### config.mk
export PLATFORM = ihp-sg13g2
export DESIGN_NAME = mac_reset_ctrl
export DESIGN_NICKNAME = d
export VERILOG_FILES = /design/src/rtl/mac_reset_ctrl.sv
export SDC_FILE = /design/constraint.sdc
export NUM_CORES = 1
export LEC_CHECK = 0
export BUFFER_PORTS_ARGS = -buffer_cell sg13g2_buf_4
export CELL_PAD_IN_SITES_DETAIL_PLACEMENT = 2
export CELL_PAD_IN_SITES_GLOBAL_PLACEMENT = 2
export CORE_MARGIN = 35
export CORE_UTILIZATION = 35
export CTS_CLUSTER_DIAMETER = 200
export CTS_CLUSTER_SIZE = 5
export DETAILED_ROUTE_END_ITERATION = 8
export PLACE_DENSITY = 0.75
export SLEW_MARGIN = 20
export SYNTH_ARGS = -nofsm -noshare
export SYNTH_HDL_FRONTEND = slang
export SYNTH_SLANG_ARGS = --single-unit
### constraint.sdc
create_clock -name clock -period 1.3 [get_ports clock]
set_clock_uncertainty 0.1 [all_clocks]
set_input_delay 0.065 -clock clock [delete_from_list [all_inputs] [get_ports clock]]
set_output_delay 0.065 -clock clock [all_outputs]
set_load 0.02 [all_outputs]
### src/rtl/mac_reset_ctrl.sv
// MAC reset/bus-integration controller: holds MAC components in reset, waits for
// bus idle before enabling, and tracks the bus-off recovery sequence.
module mac_reset_ctrl #(
    parameter int HOLD_TICKS = 4,
    parameter int IDLE_BITS  = 11,
    parameter int RECOV_SEQ  = 128
) (
    input  logic       clock,
    input  logic       reset,
    input  logic       prescaler,
    input  logic       rx_bit,
    input  logic       sw_reset_req,
    input  logic       busoff,
    output logic       sync_reset,
    output logic       mac_enable,
    output logic [1:0] state_o,
    output logic [6:0] recov_cnt
);

    localparam int BW = (IDLE_BITS > 1) ? $clog2(IDLE_BITS + 1) : 1;
    localparam logic [3:0]    HOLD_LAST = 4'(HOLD_TICKS - 1);
    localparam logic [BW-1:0] BIT_LAST  = BW'(IDLE_BITS - 1);
    localparam logic [BW-1:0] BIT_ONE   = BW'(1);
    localparam logic [6:0]    SEQ_LAST  = 7'(RECOV_SEQ - 1);

    typedef enum logic [1:0] {
        S_HOLD   = 2'b00,
        S_INTEG  = 2'b01,
        S_RUN    = 2'b10,
        S_BUSOFF = 2'b11
    } state_t;

    state_t        state_q, state_d;
    logic [3:0]    hold_q, hold_d;
    logic [BW-1:0] bit_q, bit_d;
    logic [6:0]    seq_q, seq_d;

    always_ff @(posedge clock or negedge reset) begin
        if (!reset) begin
            state_q <= S_HOLD;
            hold_q  <= '0;
            bit_q   <= '0;
            seq_q   <= '0;
        end else begin
            state_q <= state_d;
            hold_q  <= hold_d;
            bit_q   <= bit_d;
            seq_q   <= seq_d;
        end
    end

    // Terminal counts use >= so a counter can never run past its limit and wrap.
    always_comb begin
        state_d = state_q;
        hold_d  = hold_q;
        bit_d   = bit_q;
        seq_d   = seq_q;
        if (sw_reset_req) begin
            state_d = S_HOLD;
            hold_d  = '0;
            bit_d   = '0;
            seq_d   = '0;
        end else begin
            case (state_q)
                S_HOLD: if (prescaler) begin
                    if (hold_q >= HOLD_LAST) begin
                        state_d = S_INTEG;
                        hold_d  = '0;
                    end else begin
                        hold_d = hold_q + 4'd1;
                    end
                end
                S_INTEG: if (prescaler) begin
                    if (!rx_bit) begin
                        bit_d = '0;
                    end else if (bit_q >= BIT_LAST) begin
                        state_d = S_RUN;
                        bit_d   = '0;
                    end else begin
                        bit_d = bit_q + BIT_ONE;
                    end
                end
                S_RUN: if (busoff) begin
                    state_d = S_BUSOFF;
                    bit_d   = '0;
                    seq_d   = '0;
                end
                S_BUSOFF: if (prescaler) begin
                    if (!rx_bit) begin
                        bit_d = '0;
                    end else if (bit_q >= BIT_LAST) begin
                        bit_d = '0;
                        if (seq_q >= SEQ_LAST) begin
                            state_d = S_HOLD;
                            seq_d   = '0;
                        end else begin
                            seq_d = seq_q + 7'd1;
                        end
                    end else begin
                        bit_d = bit_q + BIT_ONE;
                    end
                end
                default: state_d = S_HOLD;
            endcase
        end
    end

    // sync_reset also follows the raw reset pin so it drops without waiting for a clock.
    assign sync_reset = reset & (state_q != S_HOLD);
    assign mac_enable = (state_q == S_RUN);
    assign state_o    = state_q;
    assign recov_cnt  = seq_q;

endmodule

# Word level (Yosys, flattened, before mapping)
# Cells that the tools add are included.
[totals]
ff_bits = 17
output_inout_bits = 11
word_cells = 65
[classes]
n_addsub = 3
magnitude_cmp = 3
n_eq_ne = 14
mux = 29
n_bitwise = 1
n_reduce_logical = 11
[ops]
columns = ["operator", "count"]
rows = [
  ["$mux W7", 6],
  ["$mux W4", 9],
  ["$ne A3 B3 Y1 const B", 10],
  ["$mux W2", 11],
  ["$pmux W7 S2", 1],
  ["$reduce_and A10 Y1", 1],
  ["$add A4 B1 Y4 const B", 2],
  ["$pmux W2 S4", 1],
  ["$pmux W4 S2", 1],
  ["$add A7 B1 Y7 const B", 1],
  ["$ge A7 B7 Y1 const B", 1],
  ["$reduce_bool A2 Y1", 3],
  ["$reduce_bool A3 Y1", 2],
  ["$reduce_and A5 Y1", 1],
  ["$eq A2 B2 Y1 const B", 2],
  ["$ge A4 B2 Y1 const B", 1],
  ["$ge A4 B4 Y1 const B", 1],
  ["$ne A3 B1 Y1 const B", 1],
  ["$reduce_and A3 Y1", 1],
  ["$eq A2 B1 Y1 const B", 1],
  ["$logic_not A2 Y1", 1],
  ["$reduce_and A2 Y1", 1],
  ["$reduce_or A2 Y1", 1],
  ["$and A1 B1 Y1", 1],
]

# Logic depth before layout (Yosys ltp)
# Gate-level depths: netlist of run 1.
[depth]
ltp_word = 7
mapped_depth = 6
ltp_nobuf = 5

# Worst setup path after synthesis of run 1
# Ideal clock, no wire load.
[synth_path]
kind = "reg-to-reg"
from = "register seq_q[0], in the netlist recov_cnt[0]"
to = "register state_q[0], in the netlist state_o[0]"
setup_time_ps = 124
arrival_ps = 905
required_time_ps = 1076
slack_ps = 171
stages_incl_launch_ff = 6
path_buffers = 0
synth_period_minus_slack_ps = 1129
path_cell_list = "dfrbpq_1 > and4_1 > and2_2 > nand4_1 > a221oi_1 > a21oi_1"
[synth_between]
elab_chain_len = 3
[synth_rtl]
columns = ["element", "line", "text"]
rows = [
  ["start, declared", "36", "logic [6:0] seq_q, seq_d;"],
  ["start signal, assigned", "48", "seq_q <= seq_d;"],
  ["$ge A7 B7 Y1", "93", "if (seq_q >= SEQ_LAST) begin"],
  ["$ne A3 B3 Y1 (no line)", "-", ""],
  ["$reduce_and A10 Y1 (no line)", "-", ""],
  ["end signal, assigned", "45", "state_q <= state_d;"],
  ["end, declared", "33", "state_t state_q, state_d;"],
]
# Every way passes these cells.
# A chain may end at the register's enable or synchronous reset.

# Worst setup path after layout of run 1
[layout_path]
from = "register seq_q[1], in the netlist recov_cnt[1]"
to = "register state_q[0], in the netlist state_o[0]"
# Same word-level chain as after synthesis.

==> results list, run 1 <==
- Syn-to-layout area delta: 20.19%
- After floorplanning, the core was sized to cover 4534 um2.
- Vias in the first global route: 978
* Summed instance area of the synthesized netlist: 1753 um2
- The die covers 19,810 um2.
- Maximum root-to-sink buffer count: 2
- # diodes: 0
- Max rail drop VDD: 5456 uV
- Initial Utilization: 0.3866
* Global-route total usage across every layer: 0.02985
- For the final routed database, the setup TNS stands at 0 ns.
- The floorplan step set the die height to 140.8 um.
- The synthesized design spends more area on one cell type than any other, namely dfrbpq_1.
* Cells traversed along the worst timing path: and4_2 > and2_2 > nand4_1 > a221oi_1 > a21oi_1
* Synthesized netlist net count: 126
* GR Overflow Total: 0
- In this run the count of I/O pins placed on the die edge is 17.
- CTS tree: built
* Routed wl Metal3: 1754 um
- Yosys synthesis warning count: 1
- Depth of the CTS H-tree: 2
- Worst min-delay path class: input port to flip-flop
- The floorplan has 17 rows.
* Cells after synthesis: 120
- In this run the tightest slew margin relative to its limit is 0.9033.
* FF+latch count, synth: 15
- For this run, the register share of the synthesized area comes to 0.4193.
- Synth area leaders: dfrbpq_1 42%, nand2_1 6.2%, nor3_1 4.7%, o21ai_1 4.7%, nand3_1 4.1%
- Cts bufs inserted: 5
* Fillcell total: 306
- Overall power consumption: 0.9637 mW
- The multi-input combinational cells in the finished layout cover a total of 892.7 um2.
- For this block, wires on Metal2 add up to 2538 um.
* Total area of sequential cells: 734.8 um2
- Counting I/O delays and the setup requirement, the final critical path takes 1.211 ns.
- The count of buffers added on input and output ports is 16.
- Max capacitance violation total: 0
- In this design, the stage delay of the slowest critical-path cell is 0.26 ns.
- The congestion estimate from routability-driven global placement came to 0.4627.
- Number of well taps: 0
* Most common cell after layout, fill and taps aside: buf_4
* Type of the worst setup path: flip-flop to flip-flop
- Detailed placement ended at an HPWL of 3417 um.
- The analysis attributes to cell leakage a power of 158.0 nW.
- The top cell types in the final layout, fill and taps aside, are 21 x buf_4, 15 x nand2_1, 15 x dfrbpq_1.
* CTS clk-pin slew, worst paths: 0.04 ns
* Final hold violation count: 0
- Clock latency on the worst-skew pair, taken at its later pin, is 0.18 ns.
- CTS saw 15 sinks.
- The worst path meets setup with 0.08893 ns of slack.
* Vias per inst: 6.227
- Maximum number of pins on one net before global-route repair: 9
- STA puts the critical path data required time at 1.26 ns.
* Number of routed nets with antenna violations: 0
- The number of placed instances, taps included, is 142.
- Wire length of the first global-routing pass: 6645 um
- After detailed routing, the average wire length per cell comes to 28.75 um.
* Largest driver fanout on the critical path: 8
- For this block, the initial DRC count from the detailed router was 51.
- Dividing the synthesized area by the synthesized cell count gives 14.61 um2.
- Setup violations remaining at the end of the flow were counted as 0.
* Number of distinct library cells after synthesis: 32
* Total iterations of the first detailed-routing run: 4
- Run status: completed
- Number of max-fanout violations in the final report: 0
- For this run, the share of the core covered by cells in the final layout is 0.4646.
- Number of DRC violations after detailed routing: 0
- Crit. End Element: flip-flop
* Slew @ Worst Pin: 0.2426 ns
- Excluding fillers, the count of instances in the completed layout stands at 150.
* Data arrival time of the critical path: 1.18 ns
* Area share of the largest cell type after synthesis: 0.4193
* Setup repair after global routing missed its margin: false
* Share of final-layout standard cells stronger than drive strength 1: 0.2000
- Vias: 934
- CTS placed an instance of buf_4 at the clock tree root.
- Antenna violations before repair: 0
- Power density over the cells: 457.5 nW/um2
- Slowest stage cell, crit path: dfrbpq_1
* Final wirelength: 4313 um
- Before CTS, the worst setup slack after placement is 0.07445 ns.
* Detailed-routed wire length on Metal4: 20 um
- Upper clock frequency limit: 0.8257 GHz
* Crit path launch type: flip-flop
* Final Max Slew Viols: 0
* Die extent in x: 140.8 um
* Net count reported at finish: 157
- Share of the clock period used by the worst path after layout: 0.9316
==> synthesized netlist by cell type (all sizes together) <==
master and n:
nand2 15, or4 2, o21ai 9, a221oi 2, nand3b 3, nor2b 8
nor2 6, a21o 1, nand3 8, xor2 1, dfrbpq 15, a21oi 5
xnor2 1, mux2 1, nand2b 3, nor4 2, nand4 4, buf 6
a22oi 2, inv 8, and2 5, or3 1, nor3 10, and4 2
==> sequential cells by signal, indices dropped and copies added, names as in the netlist <==
register,count
recov_cnt,7
bit_q,4
hold_q,2
state_o,2
==> metal layers <==
metal	global-route usage	vias to the layer above	part of all wire
Metal5	0	-	0
Metal3	0.04537	4	0.41
Metal1	-	492	-
Metal2	0.07728	438	0.59
Metal4	0	0	0.0046
==> cells by family after synthesis <==
group	Yosys count	share of synthesized area
flops	15	0.4193
xor+xnor	2	0.01656
simple gates	69	0.3727
compound gates	19	0.1087
buf+inv	14	0.07247
mux	1	0.01035
==> power by group <==
group | switching, mW | internal [mW]
clock network | 0.114 | 0.143
logic | 0.0352 | 0.0284
registers | 0.00473 | 0.638
total | 0.154 | 0.809
==> final timing paths <==
| path | cells past startpoint | from | end | slack [ns] |
|---|---|---|---|---|
| worst max-delay path | 5 | recov_cnt[1]$_DFFE_PN0P_ | state_o[0]$_DFFE_PN0P_ | 0.09 |
| worst min-delay path | 4 | prescaler | hold_q[0]$_DFFE_PN0P_ | 0.06 |
| worst max register to register | 5 | recov_cnt[1]$_DFFE_PN0P_ | state_o[0]$_DFFE_PN0P_ | 0.09 |
| worst min register to register | 2 | hold_q[0]$_DFFE_PN0P_ | hold_q[0]$_DFFE_PN0P_ | 0.24 |
| max in group asynchronous | 3 | reset | recov_cnt[1]$_DFFE_PN0P_ | 0.50 |
| min in group asynchronous | 2 | reset | hold_q[1]$_DFFE_PN0P_ | 0.34 |
==> what timing repair did <==
action	CTS	global route
hold endpoints to repair	3	0
setup endpoints to repair	0	2
hold buffers	2	0
setup buffers	0	0
resized for setup	0	2
==> critical path, delay by kind of cell (launching register included) <==
family / cells / cell delay (ns)
simple gates: 3 / 0.50
flops: 1 / 0.26
compound gates: 2 / 0.24
==> area by class of cell <==
type                    instances  share of cell area
repair buffers                 30              0.1697
flip-flops and latches         15              0.3488
clock inverters                 1            0.002584
inverters                       8             0.02067
clock buffers                   5             0.03445
multi-input cells              91              0.4238
==> through the flow <==
step                hold slack, ns  instance area, um2
floorplan                  0.06201                1753
global placement            0.1382                1992
detailed placement          0.1370                1992
CTS                        0.05963                2103
global route               0.08018                2107
finish                     0.05737                2107
Power figures use the tool's default switching activity.
==> run 2, diff against run 1 <==
Settings changed: ABC_AREA from default to 1, CORE_UTILIZATION 35 to 34, PLACE_DENSITY 0.75 to 0.76.
==> run 2 against run 1 <==
Die area is 0.62% higher. Design area is 1.6% lower. Flip-flop and latch count unchanged. Sequential power increased by 28%. Power increased by 58%. Critical path depth unchanged. Synthesized cell count grew 11%. Core utilization shrank 3.6 points. Fmax rose by 12%. Global-route usage decreased by 0.26 points. First-iteration DRC count rose by 3.9%.
==> results list, run 2 <==
- The top fanout value on the critical path came to 6 (was 8).
* Synth area leaders: dfrbpq_1 43%, nand2_1 18%, nor2_1 5.5%, nor2b_1 3.7%, o21ai_1 3.7% (was dfrbpq_1 42%, nand2_1 6.2%, nor3_1 4.7%, o21ai_1 4.7%, nand3_1 4.1%)
- The worst slew slack as a fraction of its limit came to 0.9069 (was 0.9033).
* Summed instance area of the synthesized netlist: 1724 um2 (was 1753 um2)
- The count of cells resized by post-cts repair came to 0 (unchanged).
- The first-pass detailed-route iteration total came to 4 (unchanged).
* Number of buffers inserted for hold repair after clock tree synthesis: 1 (was 2)
- The transition at the pin with the smallest max-transition slack came to 0.2335 ns (was 0.2426 ns).
* Cts bufs inserted: 5 (unchanged)
- Most common cell after layout, fill and taps aside: nand2_1 (was buf_4)
- Run status: completed (unchanged)
- The insertion delay to the later sink of the worst-skew pair is 0.18 ns (about the same).
- The distinct cell type count after synthesis came to 20 (was 32).
- Final Max Slew Viols: 0 (unchanged)
- The minimum period implied by the final worst setup slack came to 1.077 ns (was 1.211 ns).
- Vias per inst: 5.491 (was 6.227)
- Vertical die dimension: 141.2 um (was 140.8 um)
* Max capacitance violation total: 0 (unchanged)
- The clock input transition at the sequential cells of the worst setup and hold paths came to 0.03 ns (was 0.04 ns).
- Commonest cells in the netlist: 42 x nand2_1, 15 x dfrbpq_1, 13 x nor2_1 (was 15 x dfrbpq_1, 15 x nand2_1, 9 x nor3_1, 9 x o21ai_1)
- Routed wl Metal3: 1547 um (was 1754 um)
- Static Leak: 176.0 nW (was 158.0 nW)
* Detailed-routed wire length on Metal4: 26 um (was 20 um)
* Die extent in x: 141.2 um (was 140.8 um)
- Number of DRC violations after detailed routing: 0 (unchanged)
- Maximum root-to-sink buffer count: 2 (unchanged)
- The well-tap cell count came to 0 (unchanged).
- Predominant post-synthesis flop cell: dfrbpq_1 (unchanged)
- Crit. End Element: output port (was flip-flop)
* Final hold violation count: 0 (unchanged)
- Overall power consumption: 1.527 mW (was 0.9637 mW)
* Setup repair after global routing missed its margin: false (unchanged)
- Cell with the most instances after synthesis: nand2_1
* Post-synthesis sequential area ratio: 0.4263 (was 0.4193)
* FF+latch count, synth: 15 (unchanged)
* Worst slack at placement: 0.2365 ns (was 0.07445 ns)
- The total number of vias was 873 (was 934).
- Area share of the largest cell type after synthesis: 0.4263 (was 0.4193)
- The data arrival time at the worst-slack endpoint came to 0.91 ns (was 1.18 ns).
* Type of the worst setup path: input port to output port (was flip-flop to flip-flop)
- Worst min-delay path class: input port to flip-flop (unchanged)
- The H-tree depth reported by CTS is 2 (unchanged).
* Syn-to-layout area delta: 20.21% (was 20.19%)
- Crit path launch type: input port (was flip-flop)
* Cells after synthesis: 133 (was 120)
- GR Overflow Total: 0 (unchanged)
* Total number of placement rows: 18 (was 17)
- CTS tree: built (unchanged)
* Mean post-synth cell area: 12.96 um2 (was 14.61 um2)
* Net count reported at finish: 166 (was 157)
- The worst endpoint required time came to 1.13 ns (was 1.26 ns).
* Share of the clock period used by the worst path after layout: 0.8284 (was 0.9316)
* Vias in the first global route: 979 (was 978)
* Number of placed I/O pins: 17 (unchanged)
- The count of filler cells inserted in the layout was 345 (was 306).
- Cell taking the most area after synthesis: dfrbpq_1 (unchanged)
- The maximum number of pins on one net before global-route repair is 9 (unchanged).
- The power density over the cells came to 737.1 nW/um2 (was 457.5 nW/um2).
- Final wirelength: 3715 um (was 4313 um)
* Share of final-layout standard cells stronger than drive strength 1: 0.2453 (was 0.2000)
* DRT Metal2 WL: 2141 um (was 2538 um)
* Antenna violations before repair: 0 (unchanged)
* Routability-driven placement congestion ratio: 0.4746 (was 0.4627)
* Placeable core region: 4834 um2 (was 4534 um2)
- # diodes: 0 (unchanged)
- Minimum setup slack in the final design: 0.2231 ns (was 0.08893 ns)
- The initial core utilization was 0.3566 (was 0.3866).
- Finish-stage setup viols: 0 (unchanged)
* Die footprint: 19,940 um2 (was 19,810 um2)
- The total negative slack came to 0 ns (unchanged).
- Global-route total usage across every layer: 0.02724 (was 0.02985)
* Number of buffers added on ports: 16 (unchanged)
- The detailed placement HPWL is 3027 um (was 3417 um).
- Yosys synthesis warning count: 1 (unchanged)
- The first-pass GRT wire length came to 6048 um (was 6645 um).
- Highest-count cells in the layout ignoring fill and taps: 42 x nand2_1, 21 x buf_4, 15 x dfrbpq_1, 13 x nor2_1, 12 x inv_1 (was 21 x buf_4, 15 x nand2_1, 15 x dfrbpq_1)
- Number of max-fanout violations in the final report: 0 (unchanged)
* Upper clock frequency limit: 0.9286 GHz (was 0.8257 GHz)
- The remaining antenna violation count is 0 (unchanged).
* Max FFs per register: 7 (unchanged)
* Synthesized netlist net count: 139 (was 126)
* Cell at the root of the clock tree: buf_4 (unchanged)
* Avg WL per Cell: 23.36 um (was 28.75 um)
- The count of routing violations after the opening detailed-route iteration came to 53 (was 51).
- The post-CTS setup buffer count came to 0 (unchanged).
* Max rail drop VDD: 3451 uV (was 5456 uV)
* # clock sinks: 15 (unchanged)
==> run 2: kinds of logic (layout without fill, tap and decap cells) <==
logic type                Yosys count  count (layout)  synth area share
xor gates and xnor gates            2               2           0.01684
AOI/OAI and AO/OA                  15              15           0.08630
buffers and inverters              15              41           0.05369
DFF                                15              15            0.4263
and+or+nand+nor                    86              86            0.4169
==> run 2: worst paths after layout <==
check                                         startpoint                  endpoint  slack (ns)  cells past startpoint
worst max-delay path                               reset                sync_reset        0.22                      5
worst min register to register     hold_q[1]$_DFFE_PN0P_     hold_q[1]$_DFFE_PN0P_        0.20                      2
max in group asynchronous                          reset      bit_q[1]$_DFFE_PN0P_        0.46                      3
worst min-delay path                        sw_reset_req    state_o[0]$_DFFE_PN0P_        0.05                      4
worst max register to register  recov_cnt[0]$_DFFE_PN0P_  recov_cnt[5]$_DFFE_PN0P_        0.25                      8
min in group asynchronous                          reset  recov_cnt[5]$_DFFE_PN0P_        0.34                      2
==> run 2: where the power goes <==
part	internal [mW]	switching [mW]	total, mW
combinational	0.179	0.269	0.447
clock	0.143	0.117	0.260
sequential	0.750	0.0701	0.820
==> run 2: cell type report <==
| type | count | area, um2 | share of cell area |
|---|---|---|---|
| Inverter | 15 | 92.53 | 0.04466 |
| Sequential cell | 15 | 734.8 | 0.3546 |
| Timing Repair Buffer | 20 | 270.3 | 0.1305 |
| Clock buffer | 5 | 72.58 | 0.03503 |
| Multi-Input combinational cell | 103 | 896.3 | 0.4326 |
| Clock inverter | 1 | 5.443 | 0.002627 |
==> run 2: worst max-delay path, stage by stage <==
cell	delay (ns)
dlygate4sd3_1	0.35
buf_4	0.11
buf_1	0.13
nor2b_1	0.14
buf_4	0.12
==> run 2: per-stage QoR <==
step	hold slack [ns]	instances	area, um2	util
final	0.05161	159	2072	0.4287
after global routing	0.05521	159	2072	0.4287
after CTS	0.04916	159	2072	0.4287
after detailed placement	0.1676	152	1978	0.4092
after global placement	0.1675	152	1978	0.4092
after floorplan	0.06201	133	1724	-
==> run 2: layer usage <==
| metal | share of wire | up-vias | global-route usage |
|---|---|---|---|
| Metal4 | 0.0070 | 0 | 0 |
| Metal2 | 0.58 | 387 | 0.06991 |
| Metal3 | 0.42 | 4 | 0.04205 |
| Metal5 | 0 | - | 0 |
| Metal1 | - | 482 | - |
==> run 3, diff against run 2 <==
Clock period 1.3 ns to 1.1 ns, I/O delays scaled along.
==> run 3 against run 2 <==
Critical path depth grew 1. Via count is 10% higher. First-iteration DRC count fell by 26%. Non-clock buffer count is 13 higher. Flip-flop and latch count is the same. Die area stayed put. Combinational power increased by 35%. Sequential share of layout area fell by 1.4 points. Worst setup slack got worse by 0.15 ns. Final cell count grew 8.2%. Count of clock-buffer cells in the layout is the same. Worst hold slack worse by 0.0022 ns.
==> results list, run 3 (synthesis results as in run 2) <==
- The post-detailed-route wirelength per cell is 25.94 um (was 23.36 um).
- The number of buffers inserted by port buffering is 16 (unchanged).
- The number of standard-cell rows in the floorplan was 18 (unchanged).
* Die footprint: 19,940 um2 (unchanged)
- Die extent in x: 141.2 um (unchanged)
* Highest-count cells in the layout ignoring fill and taps: 42 x nand2_1, 22 x buf_4, 15 x buf_1, 13 x nor2_1, 12 x inv_1 (was 42 x nand2_1, 21 x buf_4, 15 x dfrbpq_1, 13 x nor2_1, 12 x inv_1)
- The worst-case setup slack after placement was 0.03013 ns (was 0.2365 ns).
- The count of filler cells inserted in the layout is 342 (was 345).
* Insertion delay to the later sink of the worst-skew pair: 0.19 ns (was 0.18 ns)
* Worst stage delay on the critical path: 0.23 ns (was 0.35 ns)
* Register-to-Register Path Depth: 6 (was 8)
* Vias in the first global route: 1,047 (was 979)
- The global route total overflow came to 0 (unchanged).
- Crit. End Element: flip-flop (was output port)
- The number of max-fanout violations in the final report is 0 (unchanged).
* Maximum root-to-sink buffer count: 2 (unchanged)
- The peak supply drop was 6857 uV (was 3451 uV).
- Number of DRC violations after detailed routing: 0 (unchanged)
- Setup slack of the worst register-to-register path: 0.07 ns (was 0.25 ns)
- The category of the most critical setup path is flip-flop to flip-flop (was input port to output port).
- The count of routing violations after the opening detailed-route iteration is 39 (was 53).
- The number of antenna violations at the first check in global routing came to 0 (unchanged).
* Number of placed I/O pins: 17 (unchanged)
* Cell at the root of the clock tree: buf_4 (unchanged)
- Largest driver fanout on the critical path: 7 (was 6)
* Max FFs per register: 7 (unchanged)
- Max capacitance violation total: 0 (unchanged)
- Wire length of the first global-routing pass: 6796 um (was 6048 um)
- The average vias per placed instance was 5.593 (was 5.491).
* # diodes: 0 (unchanged)
- The endpoint of the lowest-slack register-to-register path was recov_cnt[3]$_DFFE_PN0P_ (was recov_cnt[5]$_DFFE_PN0P_).
- Timing would allow up to 0.9748 GHz.
* Slew @ Worst Pin: 0.2496 ns (was 0.2335 ns)
* Number of well taps: 0 (unchanged)
* CTS clk-pin slew, worst paths: 0.04 ns (was 0.03 ns)
* Finish-stage setup viols: 0 (unchanged)
* Number of routed nets with antenna violations: 0 (unchanged)
- Data arrival time of the critical path: 0.99 ns (was 0.91 ns)
- The sink count of the clock tree is 15 (unchanged).
- Initial Utilization: 0.3566 (unchanged)
- The total routed wirelength came to 4462 um (was 3715 um).
- The H-tree depth reported by CTS was 2 (unchanged).
* Net count reported at finish: 179 (was 166)
- Share of the clock period used by the worst path after layout: 0.9326
- The overall fraction of global-route tracks in use is 0.03114 (was 0.02724).
- Placeable core region: 4834 um2 (unchanged)
- Slowest stage cell, crit path: nor3_2 (was dlygate4sd3_1)
* Routed wl Metal3: 1763 um (was 1547 um)
- Worst flop-to-flop path startpoint: state_o[0]$_DFFE_PN0P_ (was recov_cnt[0]$_DFFE_PN0P_)
- DRT Metal2 WL: 2684 um (was 2141 um)
* Final Max Slew Viols: 0 (unchanged)
- The number of CTS-inserted buffers came to 5 (unchanged).
* CTS tree: built (unchanged)
- Run status: completed (unchanged)
* Most common cell after layout, fill and taps aside: nand2_1 (unchanged)
- The worst-case hold path end point is state_o[0]$_DFFE_PN0P_ (unchanged).
- Detailed-routed wire length on Metal4: 15 um (was 26 um)
* Most used cell along the critical path: nand2_1 (was buf_4)
- The worst slew slack as a fraction of its limit was 0.9005 (was 0.9069).
- Vertical die dimension: 141.2 um (unchanged)
- Vias: 962 (was 873)
* Worst min-delay path class: input port to flip-flop (unchanged)
- Routability-driven placement congestion ratio: 0.4748 (was 0.4746)
- Number of cells on the worst hold path: 4 (unchanged)
- The first-pass detailed-route iteration total was 4 (unchanged).
- Cells traversed along the worst timing path: inv_1 > nor2_2 > nor2b_2 > nor3_2 > nand2_1 > nand2_1 (was dlygate4sd3_1 > buf_4 > buf_1 > nor2b_1 > buf_4).
- The worst endpoint required time came to 1.07 ns (was 1.13 ns).
- The post-layout total power was 1.882 mW (was 1.527 mW).
* Minimum setup slack in the final design: 0.07410 ns (was 0.2231 ns)
- The beginning of the worst hold path was sw_reset_req (unchanged).
* Fin crit period: 1.026 ns
- Crit path launch type: flip-flop (was input port)
- The maximum number of pins on one net before global-route repair was 9 (unchanged).
- Static Leak: 170.8 nW (was 176.0 nW)
* Final hold violation count: 0 (unchanged)
- The post-synthesis to final-layout area growth came to 26.53% (was 20.21%).
- Share of final-layout standard cells stronger than drive strength 1: 0.2558 (was 0.2453)
* Half-perimeter wire length of the detailed placement result: 3436 um (was 3027 um)
* Power density over the cells: 863.1 nW/um2 (was 737.1 nW/um2)
-- run 3: changes by cell type in the layout (fill, tap and decap cells not counted) --
cell      change
dfrbpq_1      -4
buf_1        +12
buf_4         +1
dfrbpq_2      +4
-- run 3: where the power goes --
part / switching (mW) / internal, mW / total [mW]
registers: 0.0698 / 0.893 / 0.963
logic: 0.365 / 0.237 / 0.602
clock network: 0.148 / 0.169 / 0.318
total: 0.583 / 1.30 / 1.88
-- run 3: area by class of cell --
| cell class | count | area [um2] | share of cell area |
|---|---|---|---|
| clock buffers | 5 | 72.58 | 0.03328 |
| multi-input cells | 103 | 896.3 | 0.4110 |
| clock inverters | 1 | 5.443 | 0.002496 |
| flip-flops and latches | 15 | 742.1 | 0.3403 |
| inverters | 15 | 92.53 | 0.04243 |
| repair buffers | 33 | 372.0 | 0.1705 |
-- run 3: worst max path at each step --
stage,startpoint,to,slack [ns],cells after the start
4_1_cts,state_o[1]$_DFFE_PN0P_,bit_q[1]$_DFFE_PN0P_,0.03,5
3_3_place_gp,state_o[0]$_DFFE_PN0P_,recov_cnt[3]$_DFFE_PN0P_,0.08,6
6_report,state_o[0]$_DFFE_PN0P_,recov_cnt[3]$_DFFE_PN0P_,0.07,6
3_5_place_dp,state_o[0]$_DFFE_PN0P_,recov_cnt[2]$_DFFE_PN0P_,0.03,6
5_1_grt,state_o[0]$_DFFE_PN0P_,recov_cnt[3]$_DFFE_PN0P_,-0.0003,7
2_1_floorplan,state_o[0]$_DFFE_PN0P_,recov_cnt[5]$_DFFE_PN0P_,0.12,7
-- run 3: stage by stage --
step | util | cell area, um2 | TNS, ns | hold WS, ns | instances
final | 0.4512 | 2181 | 0 | 0.04938 | 172
after global routing | 0.4512 | 2181 | -0.0003133 | 0.05772 | 172
after CTS | 0.4396 | 2125 | 0 | 0.02598 | 166
after detailed placement | 0.4197 | 2029 | 0 | 0.1737 | 159
after global placement | 0.4197 | 2029 | 0 | 0.1717 | 159
after floorplan | - | 1724 | 0 | 0.05201 | 133
-- run 3: worst max-delay path: cells and delay by family (launching register included) --
kind,cells,cell delay [ns]
buf+inv,1,0.06
flops,1,0.22
simple gates,5,0.53
-- run 3: timing repair --
item	4_1_cts	5_1_grt
setup buffers	0	6
hold buffers	1	0
hold endpoints to repair	4	0
pin swaps	0	4
gates resized for setup	1	3
setup endpoints to repair	1	10
-- run 3: metal layers --
metal	vias up	share of wire	global-route usage
Metal1	509	-	-
Metal2	446	0.60	0.08032
Metal3	7	0.40	0.04775
Metal4	0	0.0034	0
Metal5	-	0	0
